**src/rtl/pipe_skid_reg_pkg.sv**
```systemverilog
// Shared definitions for the pipeline skid register: occupancy states and
// the layout of the control bundle carried alongside each beat.
package pipe_pkg;

    typedef enum logic [1:0] {
        OCC_EMPTY = 2'd0,
        OCC_ONE   = 2'd1,
        OCC_TWO   = 2'd2
    } occ_e;

    localparam int ALUOP_W    = 3;
    localparam int CTRL_W_DEF = 10;

    // Bit offsets of each control field inside the bundle, ALUOp in the MSBs
    localparam int CTRL_REGWRITE = 0;
    localparam int CTRL_MEMTOREG = 1;
    localparam int CTRL_MEMREAD  = 2;
    localparam int CTRL_MEMWRITE = 3;
    localparam int CTRL_BRANCH   = 4;
    localparam int CTRL_ALUSRC   = 5;
    localparam int CTRL_REGDEST  = 6;
    localparam int CTRL_ALUOP    = 7;

endpackage

```
**src/rtl/pipe_skid_reg_if.sv**
```systemverilog
// Valid/ready handshake bundle on both sides of a pipeline skid register.
interface pipe_skid_reg_if #(
    parameter int DATA_W    = 32,
    parameter int NUM_WORDS = 4,
    parameter int REG_W     = 5,
    parameter int NUM_REGS  = 2,
    parameter int CTRL_W    = pipe_pkg::CTRL_W_DEF
);
    logic                          in_valid;
    logic                          in_ready;
    logic [NUM_WORDS*DATA_W-1:0]   in_data;
    logic [NUM_REGS*REG_W-1:0]     in_regs;
    logic [CTRL_W-1:0]             in_ctrl;
    logic                          out_valid;
    logic                          out_ready;
    logic [NUM_WORDS*DATA_W-1:0]   out_data;
    logic [NUM_REGS*REG_W-1:0]     out_regs;
    logic [CTRL_W-1:0]             out_ctrl;

    // The stage itself
    modport slave (
        input  in_valid, in_data, in_regs, in_ctrl, out_ready,
        output in_ready, out_valid, out_data, out_regs, out_ctrl
    );

    // The surrounding pipeline driving and consuming beats
    modport master (
        output in_valid, in_data, in_regs, in_ctrl, out_ready,
        input  in_ready, out_valid, out_data, out_regs, out_ctrl
    );
endinterface

```
**src/rtl/pipe_skid_reg_sat_counter.sv**
```systemverilog
// Up-counter that sticks at its all-ones value instead of wrapping.
module sat_counter #(
    parameter int CNT_W = 16
) (
    input  logic             clk,
    input  logic             reset,
    input  logic             inc,
    output logic [CNT_W-1:0] count
);
    logic [CNT_W-1:0] count_q;
    logic [CNT_W-1:0] count_d;

    always_comb begin
        count_d = count_q;
        if (inc && (count_q != {CNT_W{1'b1}})) begin
            count_d = count_q + 1'b1;
        end
    end

    always_ff @(posedge clk) begin
        if (!reset) begin
            count_q <= '0;
        end else begin
            count_q <= count_d;
        end
    end

    assign count = count_q;
endmodule

```
**src/rtl/pipe_skid_reg.sv**
```systemverilog
// Two-entry pipeline stage register (head + skid) with registered in_ready,
// flush and a saturating stall counter.
module pipe_skid_reg
    import pipe_pkg::*;
#(
    parameter int DATA_W    = 32,
    parameter int NUM_WORDS = 4,
    parameter int REG_W     = 5,
    parameter int NUM_REGS  = 2,
    parameter int CTRL_W    = CTRL_W_DEF,
    parameter int CNT_W     = 16
) (
    input  logic             clk,
    input  logic             reset,
    input  logic             flush,
    pipe_skid_reg_if.slave   bus,
    output logic [CNT_W-1:0] stall_cnt
);
    localparam int DW = NUM_WORDS * DATA_W;
    localparam int RW = NUM_REGS * REG_W;

    localparam logic [1:0] ST_EMPTY = 2'(OCC_EMPTY);
    localparam logic [1:0] ST_ONE   = 2'(OCC_ONE);
    localparam logic [1:0] ST_TWO   = 2'(OCC_TWO);

    logic [1:0]        state_q,     state_d;
    logic              in_ready_q,  in_ready_d;
    logic              out_valid_q, out_valid_d;
    logic [DW-1:0]     head_data_q, head_data_d;
    logic [RW-1:0]     head_regs_q, head_regs_d;
    logic [CTRL_W-1:0] head_ctrl_q, head_ctrl_d;
    logic [DW-1:0]     skid_data_q, skid_data_d;
    logic [RW-1:0]     skid_regs_q, skid_regs_d;
    logic [CTRL_W-1:0] skid_ctrl_q, skid_ctrl_d;

    logic push;
    logic pop;

    assign push = bus.in_valid & in_ready_q;
    assign pop  = out_valid_q & bus.out_ready;

    always_comb begin
        state_d     = state_q;
        head_data_d = head_data_q;
        head_regs_d = head_regs_q;
        head_ctrl_d = head_ctrl_q;
        skid_data_d = skid_data_q;
        skid_regs_d = skid_regs_q;
        skid_ctrl_d = skid_ctrl_q;

        // Flush drops everything held and anything arriving this cycle
        if (flush) begin
            state_d     = ST_EMPTY;
            head_ctrl_d = '0;
            skid_ctrl_d = '0;
        end else begin
            case (state_q)
                ST_EMPTY: begin
                    if (push) begin
                        head_data_d = bus.in_data;
                        head_regs_d = bus.in_regs;
                        head_ctrl_d = bus.in_ctrl;
                        state_d     = ST_ONE;
                    end
                end
                ST_ONE: begin
                    if (push) begin
                        if (pop) begin
                            head_data_d = bus.in_data;
                            head_regs_d = bus.in_regs;
                            head_ctrl_d = bus.in_ctrl;
                        end else begin
                            skid_data_d = bus.in_data;
                            skid_regs_d = bus.in_regs;
                            skid_ctrl_d = bus.in_ctrl;
                            state_d     = ST_TWO;
                        end
                    end else if (pop) begin
                        head_ctrl_d = '0;
                        state_d     = ST_EMPTY;
                    end
                end
                ST_TWO: begin
                    if (pop) begin
                        head_data_d = skid_data_q;
                        head_regs_d = skid_regs_q;
                        head_ctrl_d = skid_ctrl_q;
                        state_d     = ST_ONE;
                    end
                end
                default: begin
                    state_d     = ST_EMPTY;
                    head_ctrl_d = '0;
                end
            endcase
        end

        out_valid_d = (state_d != ST_EMPTY);
        in_ready_d  = (state_d != ST_TWO);
    end

    always_ff @(posedge clk) begin
        if (!reset) begin
            state_q     <= ST_EMPTY;
            in_ready_q  <= 1'b1;
            out_valid_q <= 1'b0;
            head_data_q <= '0;
            head_regs_q <= '0;
            head_ctrl_q <= '0;
            skid_data_q <= '0;
            skid_regs_q <= '0;
            skid_ctrl_q <= '0;
        end else begin
            state_q     <= state_d;
            in_ready_q  <= in_ready_d;
            out_valid_q <= out_valid_d;
            head_data_q <= head_data_d;
            head_regs_q <= head_regs_d;
            head_ctrl_q <= head_ctrl_d;
            skid_data_q <= skid_data_d;
            skid_regs_q <= skid_regs_d;
            skid_ctrl_q <= skid_ctrl_d;
        end
    end

    assign bus.in_ready  = in_ready_q;
    assign bus.out_valid = out_valid_q;
    assign bus.out_data  = head_data_q;
    assign bus.out_regs  = head_regs_q;
    assign bus.out_ctrl  = out_valid_q ? head_ctrl_q : '0;

    sat_counter #(
        .CNT_W (CNT_W)
    ) u_stall_cnt (
        .clk   (clk),
        .reset (reset),
        .inc   (out_valid_q & ~bus.out_ready & ~flush),
        .count (stall_cnt)
    );
endmodule

```
**src/flat_wrapper.sv**
```systemverilog
// flat-port wrapper written by rule: the top's interface ports become plain ports
module pipe_skid_reg_flat import pipe_pkg::*;
#(
    parameter int DATA_W    = 32,
    parameter int NUM_WORDS = 4,
    parameter int REG_W     = 5,
    parameter int NUM_REGS  = 2,
    parameter int CTRL_W    = CTRL_W_DEF,
    parameter int CNT_W     = 16
)
  (clk, reset, flush, stall_cnt, bus_in_valid, bus_in_data, bus_in_regs, bus_in_ctrl, bus_out_ready, bus_in_ready, bus_out_valid, bus_out_data, bus_out_regs, bus_out_ctrl);
  pipe_skid_reg_if #(.DATA_W(DATA_W), .NUM_WORDS(NUM_WORDS), .REG_W(REG_W), .NUM_REGS(NUM_REGS), .CTRL_W(CTRL_W)) bus_i ();
  input  logic clk;
  input  logic reset;
  input  logic flush;
  output logic [CNT_W-1:0] stall_cnt;
  input wire logic [$bits(bus_i.in_valid)-1:0] bus_in_valid;
  input wire logic [$bits(bus_i.in_data)-1:0] bus_in_data;
  input wire logic [$bits(bus_i.in_regs)-1:0] bus_in_regs;
  input wire logic [$bits(bus_i.in_ctrl)-1:0] bus_in_ctrl;
  input wire logic [$bits(bus_i.out_ready)-1:0] bus_out_ready;
  output wire logic [$bits(bus_i.in_ready)-1:0] bus_in_ready;
  output wire logic [$bits(bus_i.out_valid)-1:0] bus_out_valid;
  output wire logic [$bits(bus_i.out_data)-1:0] bus_out_data;
  output wire logic [$bits(bus_i.out_regs)-1:0] bus_out_regs;
  output wire logic [$bits(bus_i.out_ctrl)-1:0] bus_out_ctrl;
  assign bus_i.in_valid = bus_in_valid;
  assign bus_i.in_data = bus_in_data;
  assign bus_i.in_regs = bus_in_regs;
  assign bus_i.in_ctrl = bus_in_ctrl;
  assign bus_i.out_ready = bus_out_ready;
  assign bus_in_ready = bus_i.in_ready;
  assign bus_out_valid = bus_i.out_valid;
  assign bus_out_data = bus_i.out_data;
  assign bus_out_regs = bus_i.out_regs;
  assign bus_out_ctrl = bus_i.out_ctrl;
  pipe_skid_reg #(.DATA_W(DATA_W), .NUM_WORDS(NUM_WORDS), .REG_W(REG_W), .NUM_REGS(NUM_REGS), .CTRL_W(CTRL_W), .CNT_W(CNT_W)) u_core (.clk(clk), .reset(reset), .flush(flush), .bus(bus_i), .stall_cnt(stall_cnt));
endmodule
```
**config.mk**
```make
export PLATFORM = asap7
export DESIGN_NAME = pipe_skid_reg_flat
export DESIGN_NICKNAME = d
export VERILOG_FILES = /design/src/rtl/pipe_skid_reg_pkg.sv /design/src/rtl/pipe_skid_reg_if.sv /design/src/rtl/pipe_skid_reg_sat_counter.sv /design/src/rtl/pipe_skid_reg.sv /design/src/flat_wrapper.sv
export SDC_FILE = /design/constraint.sdc
export NUM_CORES = 1
export LEC_CHECK = 0
export BUFFER_PORTS_ARGS = -buffer_cell BUFx4_ASAP7_75t_R
export CAP_MARGIN = 40
export CORE_UTILIZATION = 55
export CORNER = BC
export DETAILED_ROUTE_END_ITERATION = 10
export HOLD_SLACK_MARGIN = 12.0
export PLACE_DENSITY = 0.8
export SYNTH_ARGS = -nofsm -noshare
export SYNTH_HDL_FRONTEND = slang
export SYNTH_HIERARCHICAL = 1
export SYNTH_MINIMUM_KEEP_SIZE = 0
export SYNTH_SLANG_ARGS = --single-unit
```
**constraint.sdc**
```tcl
# times in ps, capacitances in fF
create_clock -name clk -period 280 [get_ports clk]
set_input_delay 56 -clock clk [delete_from_list [all_inputs] [get_ports clk]]
set_output_delay 56 -clock clk [all_outputs]
set_load 1 [all_outputs]
```
# == Word level (Yosys, flattened, before mapping) ==
# Index checks and enable logic that the tools add are counted.
# op_classes
n_mul,0
n_lt_le_gt_ge,0
bitwise,8
shift,0
reduce_logical,9
muxes,24
div_mod_pow,0
n_eq_ne,8
addsub,1
# ops
cell,n
$mux 128,4
$pmux 128 s3,1
$mux 10,10
$pmux 10 s3,2
$add 16x1->16 const B,1
$ne 16x16->1 const B,1
$mux 2,6
$ne 2x1->1 const B,4
$pmux 2 s3,1
$reduce_and 3->1,2
$reduce_and 6->1,1
$and 1x1->1,4
$not 1->1,4
$reduce_and 4->1,1
$reduce_bool 3->1,1
$eq 2x1->1 const B,1
$eq 2x2->1 const B,1
$logic_not 2->1,1
$ne 2x2->1 const B,1
$reduce_bool 2->1,1
$reduce_or 2->1,1
$logic_and 1x1->1,1
# word_totals
input_bits,153
memories,0
elab_cells,60
ff_bits,316
latch_bits,0
output_inout_bits,166
romBits,0
mem_bits_rw,0

# == Longest topological paths before layout ==
# Gate-level depths: netlist (run 1).
# depth
ltp_word,6
mapped_depth,9
ltp_nobuf,7

# == Cells and area by module ==
# Netlist (run 1), hierarchy kept.
# by_module_without_submodules
mod,cells_each,seq_area_each_um2,area_each_um2,instances
pipe_skid_reg,1507,87.480,199.017,1
sat_counter,89,4.666,11.300,1

# == Worst setup path after synthesis (run 1) ==
# Ideal clock, no wire load.
# synth_path
kind,input port to flip-flop
start,input port flush
end,register u_core.u_stall_cnt.count_q[15] (netlist: u_core/u_stall_cnt/count[15])
setup_ps,15.1
slack_ps,63.3
required_ps,264.9
path_buffers,0
path_stages,7
arrival_ps,201.6
path_cell_list,OR3x1 INVx1 INVx1 OR4x1 OR3x2 OR5x1 AOI21x1
# synth_between
elab_chain_len,3
# synth_rtl
item,line,rtl
start: declaration,flat_wrapper.sv:15,input logic flush;
$not 1->1 (no line),-,
$and 1x1->1,pipe_skid_reg.sv:137,".inc (out_valid_q & ~bus.out_ready & ~flush),"
$logic_and 1x1->1,pipe_skid_reg_sat_counter.sv:15,if (inc && (count_q != {CNT_W{1'b1}})) begin
end signal: assignment,pipe_skid_reg_sat_counter.sv:24,count_q <= count_d;
end: declaration,pipe_skid_reg_sat_counter.sv:10,logic [CNT_W-1:0] count_q;
# Every way passes these cells.
# A chain may end at the register's enable or synchronous reset.

# == Worst setup path after layout (run 1) ==
# layout_path
start,register u_core.state_q[0]
end,register u_core.head_data_q[9] (netlist: u_core/bus.out_data[9])
# layout_between
elab_chain_len,3
word_cells_on_any_way,10
classes_between,6 x eq/ne; 1 x mux; 3 x reduce/logical
# layout_rtl
item,line,rtl
start: declaration,pipe_skid_reg.sv:26,"logic [1:0] state_q, state_d;"
start signal: assignment,pipe_skid_reg.sv:114,state_q <= state_d;
"$eq 2x2->1, or another cell as far along",pipe_skid_reg.sv:57,case (state_q)
$ne 2x1->1 (no line) or $reduce_bool 3->1 (tied branches),-,
$reduce_and 6->1 (no line),-,
end signal: assignment,pipe_skid_reg.sv:117,head_data_q <= head_data_d;
end: declaration,pipe_skid_reg.sv:29,"logic [DW-1:0] head_data_q, head_data_d;"
# Parallel ways exist; a longest one is shown, timed or not.

==> results of run 1 <==
==> power by group through the flow <==
stage	combinational (mW)	clock (mW)	sequential, mW
6_report	0.534	1.50	1.85
3_5_place_dp	0.485	0	1.90
2_1_floorplan	0.307	0	1.90
3_3_place_gp	0.482	0	1.90
4_1_cts	0.533	1.51	1.85
5_1_grt	0.556	1.56	1.85
==> worst register-to-register path: stages, from the launching register on <==
cell and delay, ps:
DFFHQNx1 62, NAND2x2 15, AND3x1 20, OA221x2 42, BUFx6f 29, OA211x2 93, OA21x2 18
==> layer usage <==
layer | vias to the layer above | GRT usage | part of all wire
M2 | 8164 | 0.2596 | 0.38
M7 | - | 0 | 0
M4 | 261 | 0.03863 | 0.10
M1 | 6180 | - | -
M5 | 0 | 0.03589 | 0.046
M6 | 0 | 0 | 0
M3 | 972 | 0.2257 | 0.47
==> timing repair <==
action / CTS / global route
setup buffers: 0 / 0
hold buffers: 148 / 0
gates resized for setup: 0 / 0
hold endpoints to repair: 148 / 0
==> cell usage in the layout (no fill, tap or decap), types with 27 or more instances in the layout <==
cell type / synthesis / layout
BUFx2: 94 / 154
BUFx4: 0 / 323
BUFx6f: 4 / 27
BUFx8: 0 / 32
DFFHQNx1: 316 / 316
INVx1: 165 / 165
NAND2x1: 301 / 301
NOR2x1: 160 / 160
OA211x2: 299 / 299
OA21x2: 141 / 141
==> final timing paths <==
check	slack, ps	end	cells after the start
max	-2	u_core/bus.out_data[9]	6
min reg2reg	40	u_core/u_stall_cnt/count[15]	1
max reg2reg	-2	u_core/bus.out_data[9]	6
min	20	u_core/state_q[0]	4
==> flip-flops by register name (all words and copies together) (netlist names) <==
signal	cells
u_core/bus.out_regs	10
u_core/bus.out_valid	1
u_core/skid_ctrl_q	10
u_core/state_q	2
u_core/bus.in_ready	1
u_core/bus.out_data	128
u_core/u_stall_cnt/count	16
u_core/skid_regs_q	10
u_core/skid_data_q	128
u_core/head_ctrl_q	10
==> cells by family (layout without fill, tap and decap cells) <==
| group | after synthesis | after routing | synth area share |
|---|---|---|---|
| AO/OA/AOI/OAI | 460 | 460 | 0.2462 |
| XOR/XNOR | 7 | 7 | 0.005546 |
| buffers and inverters | 303 | 750 | 0.09574 |
| flip-flops | 316 | 316 | 0.4381 |
| AND/OR/NAND/NOR | 510 | 510 | 0.2144 |
==> cell type report <==
cell class / count / area, um2
tap: 144 / 4.199
timing repair buffer: 518 / 49.37
sequential: 316 / 92.15
multi-input combinational: 977 / 98.17
clock buffer: 64 / 9.900
fill: 1834 / 117.8
inverter: 167 / 7.334
clock inverter: 1 / 0.07290
==> synth_stat cells (4+ instances only) <==
cell type / instances
AND2x2: 11
AND3x1: 11
AO32x1: 9
BUFx12f: 11
BUFx2: 94
BUFx3: 23
BUFx4f: 4
BUFx6f: 4
DFFHQNx1: 316
INVx1: 165
NAND2x1: 301
NOR2x1: 160
OA211x2: 299
OA21x2: 141
OAI21x1: 4
OR3x1: 7
OR4x1: 8
XNOR2x2: 4
==> per-stage QoR <==
step / hold WS, ps / std cells
6_report: 20.13 / 2187
5_1_grt: 13.32 / 2187
3_3_place_gp: 38.77 / 1974
2_1_floorplan: 37.08 / 1596
4_1_cts: 15.33 / 2187
3_5_place_dp: 39.78 / 1974
==> out/metrics.cfg, run 1 <==
[logic_synthesis]
synth_area_leaders = DFFHQNx1 (44%), OA211x2 (17%), NAND2x1 (13%)
ys_ff_latch = 316
async_flop_share = 0
yosysTopAreaCell = DFFHQNx1
syn-cell-area_um2 = 210.3
synth_top_area_share = 0.4381
yosysSeqAreaShare = 0.4381
avgSynthCellArea_um2 = 0.1318
ys_types = 34
ys.flop_type = DFFHQNx1
synthCells = 1596
synth_fp_nets = 1749
ys_warn_count = 34

[floorplan]
io_pins = 319
die_w_um = 21.55
die_y_um = 21.55
die_area_um2 = 464.6
rows = 72
initial_core_util = 0.5550
core_area_um2 = 379.0

[clock_tree]
cts_made_buffers = 37
htree_num_levels = 2
cts.sinks = 316
clock_latency_ps = 72
clock_path_buffers = 3
cts_tree = built
cts-root-buf = BUFx4
clk_transition_reported_paths_ps = 12

[power]
power_frac_clock = 0.386
cellPowerDensity_mw_per_mm2 = 14860
seq_power_share = 0.476
sw_frac_of_total = 0.2282
internal_power_mw = 2.996
p_switching_mw = 0.8858
totalPowerFinal_mw = 3.882
leakage_nw = 180.3
combPwrFrac = 0.138
peakVddDrop_v = 0.005764

[sta]
worst_pin_slew_ps = 121.6
fmax_ghz = 3.541
setup_viol = 6
relSlewSlack = 0.6200
clock_skew_ps = 4.800
setup_tns_ps = -8.447
finalHoldViolations = 0
final_max_slew_viol_count = 0
period_share = 1.009
rsz0062_at_grt = no
final.setup.worst_slack_ps = -2.428
fin_crit_ps = 282.4

[detailed_routing]
m3WireLength_mm = 2.111
vias = 15580
wl_m4_um = 469
postRouteAntennaNets = 0
wl_m2_mm = 1.688
drc = 0
drt_iter0_drc = 533
drt_wl_total_mm = 4.475
viasPerCell = 7.123
first_pass_iters = 4
wl_per_cell_um = 2.046

[run]
max-cap-violations = 0

[placed_design]
dpl_cell_area_um2 = 240.4
gp_congestion = 0.5689
pre_cts_slack_ps = 22.10
numPortBuffers = 318
dpl.hpwl_mm = 3.056

[grt]
grt_pass1_wl_mm = 7.070
grt.overflow.total = 0
grt_usage = 0.1142
grt_pass1_vias = 14630
grt_max_degree = 79

[setup_path]
critical-path-top-delay-family = compound AO/OA/AOI/OAI gates
startpoint = u_core/state_q[0]
critPathSlowestCell = DFFHQNx1
worst-path-buf-inv = 1
critPathMaxFanout = 52
cp.required_ps = 347
worst_setup_path_end_kind = flop
arrival_ps = 350
max_stage_delay_ps = 62
crit_path_start_kind = flop
critPathKind = reg2reg
worstPathCellList = NAND2x2 -> AND3x1 -> OA221x2 -> BUFx6f -> OA211x2 -> OA21x2
timing.rr.start = u_core/state_q[0]

[finish]
num_antenna_cells = 0
area_growth_pct = 24.19
layout-drive-gt1-share = 0.5144
utilization = 0.6892
design_area_um2 = 261.2
fin_nets = 2170

[worst_hold_path]
hp-class = in2reg
min_from = bus_out_ready

[status]
violations = negative setup slack
status = finished with violations

Note: power is estimated with default switching activity, not from simulation.
==> run 2, diff against run 1 <==
--- a/config.mk
+++ b/config.mk
@@ -11,7 +11,7 @@
 export CORNER = BC
 export DETAILED_ROUTE_END_ITERATION = 10
 export HOLD_SLACK_MARGIN = 12.0
-export PLACE_DENSITY = 0.8
+export PLACE_DENSITY = 0.77
 export SYNTH_ARGS = -nofsm -noshare
 export SYNTH_HDL_FRONTEND = slang
 export SYNTH_HIERARCHICAL = 1
==> run 2 against run 1 <==
The run now ends clean; routed wire length is 1.4% lower; worst hold slack better by 0.12 ps; cell area is 0.92% lower; critical endpoint is now u_core/bus.out_data[97]; largest power group unchanged.
==> out/metrics.cfg, run 2 (synthesis gave the netlist of run 1 again) <==
[detailed_routing]
postRouteAntennaNets = 0  ; unchanged
drt_wl_total_mm = 4.413  ; -1.4%
wl_m4_um = 407  ; -13%
wl_m2_mm = 1.731  ; +2.5%
drt_iter0_drc = 442  ; -17%
drc = 0  ; unchanged
vias = 15350  ; -1.5%
viasPerCell = 7.071  ; -0.72%
wl_per_cell_um = 2.034  ; -0.61%
m3WireLength_mm = 2.067  ; -2.1%
first_pass_iters = 4  ; unchanged

[power]
peakVddDrop_v = 0.004621  ; -20%
cellPowerDensity_mw_per_mm2 = 14290  ; -3.8%
leakage_nw = 177.9  ; -1.3%
totalPowerFinal_mw = 3.699  ; -4.7%

[floorplan]
die_w_um = 21.55  ; unchanged
initial_core_util = 0.5550  ; unchanged
die_y_um = 21.55  ; unchanged
io_pins = 319  ; unchanged
die_area_um2 = 464.6  ; unchanged
core_area_um2 = 379.0  ; unchanged
rows = 72  ; unchanged

[setup_path]
r2r.worst_path.cells = 6  ; unchanged
max_stage_delay_ps = 63  ; about the same
worst_setup_path_end_kind = flop
startpoint = u_core/state_q[1]
timing.rr.start = u_core/state_q[1]
cp.required_ps = 346  ; about the same
r2r_end = u_core/bus.out_data[97]
critPathKind = reg2reg
critPathSlowestCell = DFFHQNx1
reg2reg_slack_ps = 16  ; +18 ps
worstPathCellList = NAND2x2 -> AND3x1 -> OA221x2 -> BUFx6f -> OA211x2 -> OA21x2
critPathMaxFanout = 38  ; -27%
crit_path_start_kind = flop
cp-endpoint = u_core/bus.out_data[97]
arrival_ps = 330  ; -19 ps

[grt]
grt.overflow.total = 0  ; unchanged
grt_max_degree = 77  ; -2.5%
grt_usage = 0.1124  ; -0.001820
grt_pass1_vias = 14370  ; -1.7%
grt_pass1_wl_mm = 6.930  ; -2.0%

[clock_tree]
cts_tree = built
cts.sinks = 316  ; unchanged
cts_setup_buffers = 0  ; unchanged
cts_made_buffers = 37  ; unchanged
cts-root-buf = BUFx4
clk_transition_reported_paths_ps = 12  ; about the same
clock_latency_ps = 72  ; about the same
clock_path_buffers = 3  ; unchanged
htree_num_levels = 2  ; unchanged

[sta]
rsz0062_at_grt = no
clock_skew_ps = 4.035  ; -0.7648 ps
fin_crit_ps = 264.3  ; -18.10 ps
setup_tns_ps = 0  ; +8.447 ps
finalHoldViolations = 0  ; unchanged
setup_viol = 0  ; -6
final_max_slew_viol_count = 0  ; unchanged
worst_pin_slew_ps = 111.1  ; -10.45 ps
period_share = 0.9440  ; -0.06465
fmax_ghz = 3.783  ; +6.8%
relSlewSlack = 0.6527  ; +0.03266

[finish]
n_fill_cell = 1851  ; +0.93%
final_common_cell = BUFx4
utilization = 0.6829  ; -0.006348
fin_nets = 2161  ; -0.41%
area_growth_pct = 23.04
layout_common_cells = BUFx4 (323), DFFHQNx1 (316), NAND2x1 (301), OA211x2 (299), INVx1 (165)
num_antenna_cells = 0  ; unchanged
layout-drive-gt1-share = 0.5104  ; -0.004074

[placed_design]
dpl.hpwl_mm = 3.011  ; -1.5%
numPortBuffers = 318  ; unchanged
gp_congestion = 0.5579  ; -1.9%

[status]
status = complete, no violations

[worst_hold_path]
hp-class = in2reg

[run]
max-cap-violations = 0  ; unchanged

==> run 2: cell types whose count changed in the layout (fill, tap and decap cells not counted), moves of 2 or more <==
cell    previous run  this run
BUFx12             5         3
BUFx6f            27        22
BUFx2            154       160
BUFx3             25        20
BUFx8             32        34
BUFx4f            15         1
==> run 2: where the power goes <==
group          switching (mW)  internal [mW]  leakage (nW)
combinational           0.214          0.317           119
sequential             0.0514           1.80          51.8
clock                   0.590          0.726          6.95
total                   0.855           2.84           178
==> run 2: worst min-delay path by stage <==
stage	startpoint	endpoint	depth (start not counted)
finish	bus_out_ready	u_core/state_q[0]	4
global route	bus_out_ready	u_core/state_q[0]	4
CTS	bus_out_ready	u_core/state_q[0]	4
detailed placement	u_core/u_stall_cnt/count[15]	u_core/u_stall_cnt/count[15]	1
global placement	u_core/u_stall_cnt/count[15]	u_core/u_stall_cnt/count[15]	1
floorplan	u_core/u_stall_cnt/count[15]	u_core/u_stall_cnt/count[15]	1
==> run 2: final cells by class <==
| type | instances | area, um2 | area share |
|---|---|---|---|
| multi-input combinational | 977 | 98.17 | 0.3793 |
| sequential | 316 | 92.15 | 0.3561 |
| timing repair buffer | 509 | 48.64 | 0.1880 |
| clock buffer | 55 | 8.150 | 0.03149 |
| inverter | 167 | 7.334 | 0.02834 |
| tap | 144 | 4.199 | 0.01623 |
| clock inverter | 2 | 0.1458 | 0.0005634 |
==> run 2: stage by stage <==
step                setup WS (ps)  instance area (um2)  instances  hold WS [ps]
floorplan                   63.28                210.3       1596         37.08
finish                      15.68                258.8       2170         20.24
detailed placement          28.06                239.7       1965         39.16
CTS                         27.81                258.8       2170         15.45
global route                13.73                258.8       2170         15.00
global placement            28.60                239.7       1965         38.85
==> run 2: critical path: cells and delay by family, from the launching register on <==
family          cells  cell delay [ps]
flops               1               63
compound gates      3              111
buf+inv             1               32
simple gates        2               32
==> run 2: what timing repair did <==
item / 4_1_cts / 5_1_grt
hold endpoints to repair: 148 / 0
hold buffers: 148 / 0
resized for setup: 0 / 0
setup endpoints to repair: 0 / 0
==> run 2: routing by layer <==
layer	track usage	part of all wire
M2	0.2600	0.39
M3	0.2200	0.47
M4	0.03508	0.092
M5	0.03615	0.047
M6	0	0
M7	0	0
==> run 3, diff against run 2 <==
--- a/config.mk
+++ b/config.mk
@@ -7,6 +7,7 @@
 export LEC_CHECK = 0
 export BUFFER_PORTS_ARGS = -buffer_cell BUFx4_ASAP7_75t_R
 export CAP_MARGIN = 40
+export CORE_ASPECT_RATIO = 1.4
 export CORE_UTILIZATION = 55
 export CORNER = BC
 export DETAILED_ROUTE_END_ITERATION = 10
==> run 3 against run 2 <==
Sequential share of layout area increased by 1.5 points; count of clock-buffer cells in the layout decreased by 29; core utilization decreased by 2.6 points; sequential power about the same; critical endpoint is now u_core/bus.out_data[103]; largest power group unchanged; routed wire length decreased by 4.0%; cell count decreased by 5.8%; via count decreased by 5.3%; non-clock buffer count decreased by 123; largest cell class unchanged; first-iteration DRC count increased by 21%.
==> out/metrics.cfg, run 3 (synthesis gave the netlist of run 1 again) <==
[placed_design]
numPortBuffers = 318  ; unchanged
gp_congestion = 0.5595  ; +0.29%
dpl_cell_area_um2 = 240.2  ; +0.21%
pre_cts_slack_ps = 21.29  ; -6.771 ps
dpl.hpwl_mm = 2.982  ; -0.97%

[floorplan]
io_pins = 319  ; unchanged
die_area_um2 = 465.7  ; +0.24%
die_w_um = 18.53  ; -14%
rows = 85  ; +18%
die_y_um = 25.14  ; +17%
initial_core_util = 0.5564  ; +0.001434
core_area_um2 = 378.0  ; -0.26%

[detailed_routing]
vias = 14530  ; -5.3%
first_pass_iters = 4  ; unchanged
postRouteAntennaNets = 0  ; unchanged
wl_m4_um = 359  ; -12%
wl_per_cell_um = 2.072  ; +1.9%
viasPerCell = 7.110  ; +0.55%
wl_m2_mm = 1.746  ; +0.87%
drt_iter0_drc = 534  ; +21%
drc = 0  ; unchanged
top_layer = M5
drt_wl_total_mm = 4.235  ; -4.0%
m3WireLength_mm = 1.944  ; -6.0%

[clock_tree]
cts_made_buffers = 16  ; -57%
htree_num_levels = 1  ; -1
cts_tree = built
clock_path_buffers = 3  ; unchanged
clk_transition_reported_paths_ps = 18  ; +6 ps
cts-root-buf = BUFx8
cts.sinks = 316  ; unchanged
clock_latency_ps = 67  ; -4 ps

[finish]
num_antenna_cells = 0  ; unchanged
design_area_um2 = 248.2  ; -4.1%
utilization = 0.6567  ; -0.02616
fin_nets = 2017  ; -6.7%
final_common_cell = BUFx4
area_growth_pct = 18.02
layout-drive-gt1-share = 0.4707  ; -0.03971
layout_common_cells = BUFx4 (318), DFFHQNx1 (316), NAND2x1 (301), OA211x2 (299), INVx1 (165)

[sta]
period_share = 0.9810  ; +0.03703
finalHoldViolations = 0  ; unchanged
final_max_slew_viol_count = 0  ; unchanged
relSlewSlack = 0.6372  ; -0.01553
clock_skew_ps = 6.609  ; +2.574 ps
setup_viol = 0  ; unchanged
fmax_ghz = 3.640  ; -3.8%
final.setup.worst_slack_ps = 5.308  ; -10.37 ps
worst_pin_slew_ps = 116.1  ; +4.969 ps
rsz0062_at_grt = no
hold_ws_ps = 13.35  ; -6.895 ps
fin_crit_ps = 274.7  ; +10.37 ps
setup_tns_ps = 0  ; unchanged

[power]
cellPowerDensity_mw_per_mm2 = 14230  ; -0.41%
peakVddDrop_v = 0.01230  ; +170%
leakage_nw = 170.6  ; -4.1%

[status]
status = complete, no violations

[grt]
grt_usage = 0.1051  ; -0.007233
grt_pass1_vias = 13400  ; -6.8%
grt_pass1_wl_mm = 6.689  ; -3.5%
grt_max_degree = 61  ; -21%
grt.overflow.total = 0  ; unchanged

[setup_path]
critPathMaxFanout = 52  ; +37%
cp.required_ps = 340  ; -6 ps
critPathKind = reg2reg
worst_setup_path_end_kind = flop
arrival_ps = 334  ; +4 ps
crit_path_start_kind = flop

[run]
max-cap-violations = 0  ; unchanged

[worst_hold_path]
hp-class = in2reg

run 3: changes by cell type in the layout (fill, tap and decap cells not counted), moves of 3 or more:
cell,previous run,this run
BUFx2,160,26
BUFx3,20,27
BUFx6f,22,19
BUFx16f,0,14
BUFx4,323,318
BUFx8,34,3
run 3: worst max-delay path: stages (launching register included):
cell	delay, ps
DFFHQNx1	66
NAND2x2	14
AND3x1	21
OA221x2	36
BUFx6f	22
OA211x2	56
OA21x2	18
run 3: final timing paths:
check	startpoint	endpoint	slack (ps)	cells after the start
worst max-delay path	u_core/state_q[0]	u_core/bus.out_data[103]	5	6
worst min-delay path	bus_in_data[106]	u_core/skid_data_q[106]	13	2
worst max register to register	u_core/state_q[0]	u_core/bus.out_data[103]	5	6
worst min register to register	u_core/u_stall_cnt/count[15]	u_core/u_stall_cnt/count[15]	40	1
run 3: layer usage:
layer	up-vias	GRT usage
M1	5858	-
M2	7776	0.2534
M3	738	0.1986
M4	161	0.03308
M5	0	0.03108
M6	0	0
M7	-	0
run 3: through the flow:
step / power [mW] / std cells
2_1_floorplan: 2.203 / 1596
3_3_place_gp: 2.383 / 1994
3_5_place_dp: 2.385 / 1994
4_1_cts: 3.543 / 2022
5_1_grt: 3.608 / 2044
6_report: 3.533 / 2044
run 3: power breakdown:
| group | total [mW] | internal, mW | switching, mW | leakage (nW) |
|---|---|---|---|---|
| logic | 0.491 | 0.288 | 0.202 | 113 |
| registers | 1.84 | 1.79 | 0.0508 | 51.8 |
| clock network | 1.20 | 0.617 | 0.582 | 6.20 |
| total | 3.53 | 2.70 | 0.835 | 171 |
run 3: area by class of cell:
class / instances / area (um2)
clock buffers: 26 / 6.240
clock inverters: 2 / 0.1895
fillers: 1979 / 129.8
inverters: 167 / 7.334
multi-input cells: 977 / 98.17
flip-flops and latches: 316 / 92.15
well taps: 170 / 4.957
repair buffers: 386 / 39.19
run 3: repair_timing:
| item | 4_1_cts | 5_1_grt |
|---|---|---|
| setup buffers | 0 | 0 |
| endpoints found under the hold margin | 0 | 22 |
| hold buffers | 0 | 22 |
| resized for setup | 0 | 0 |
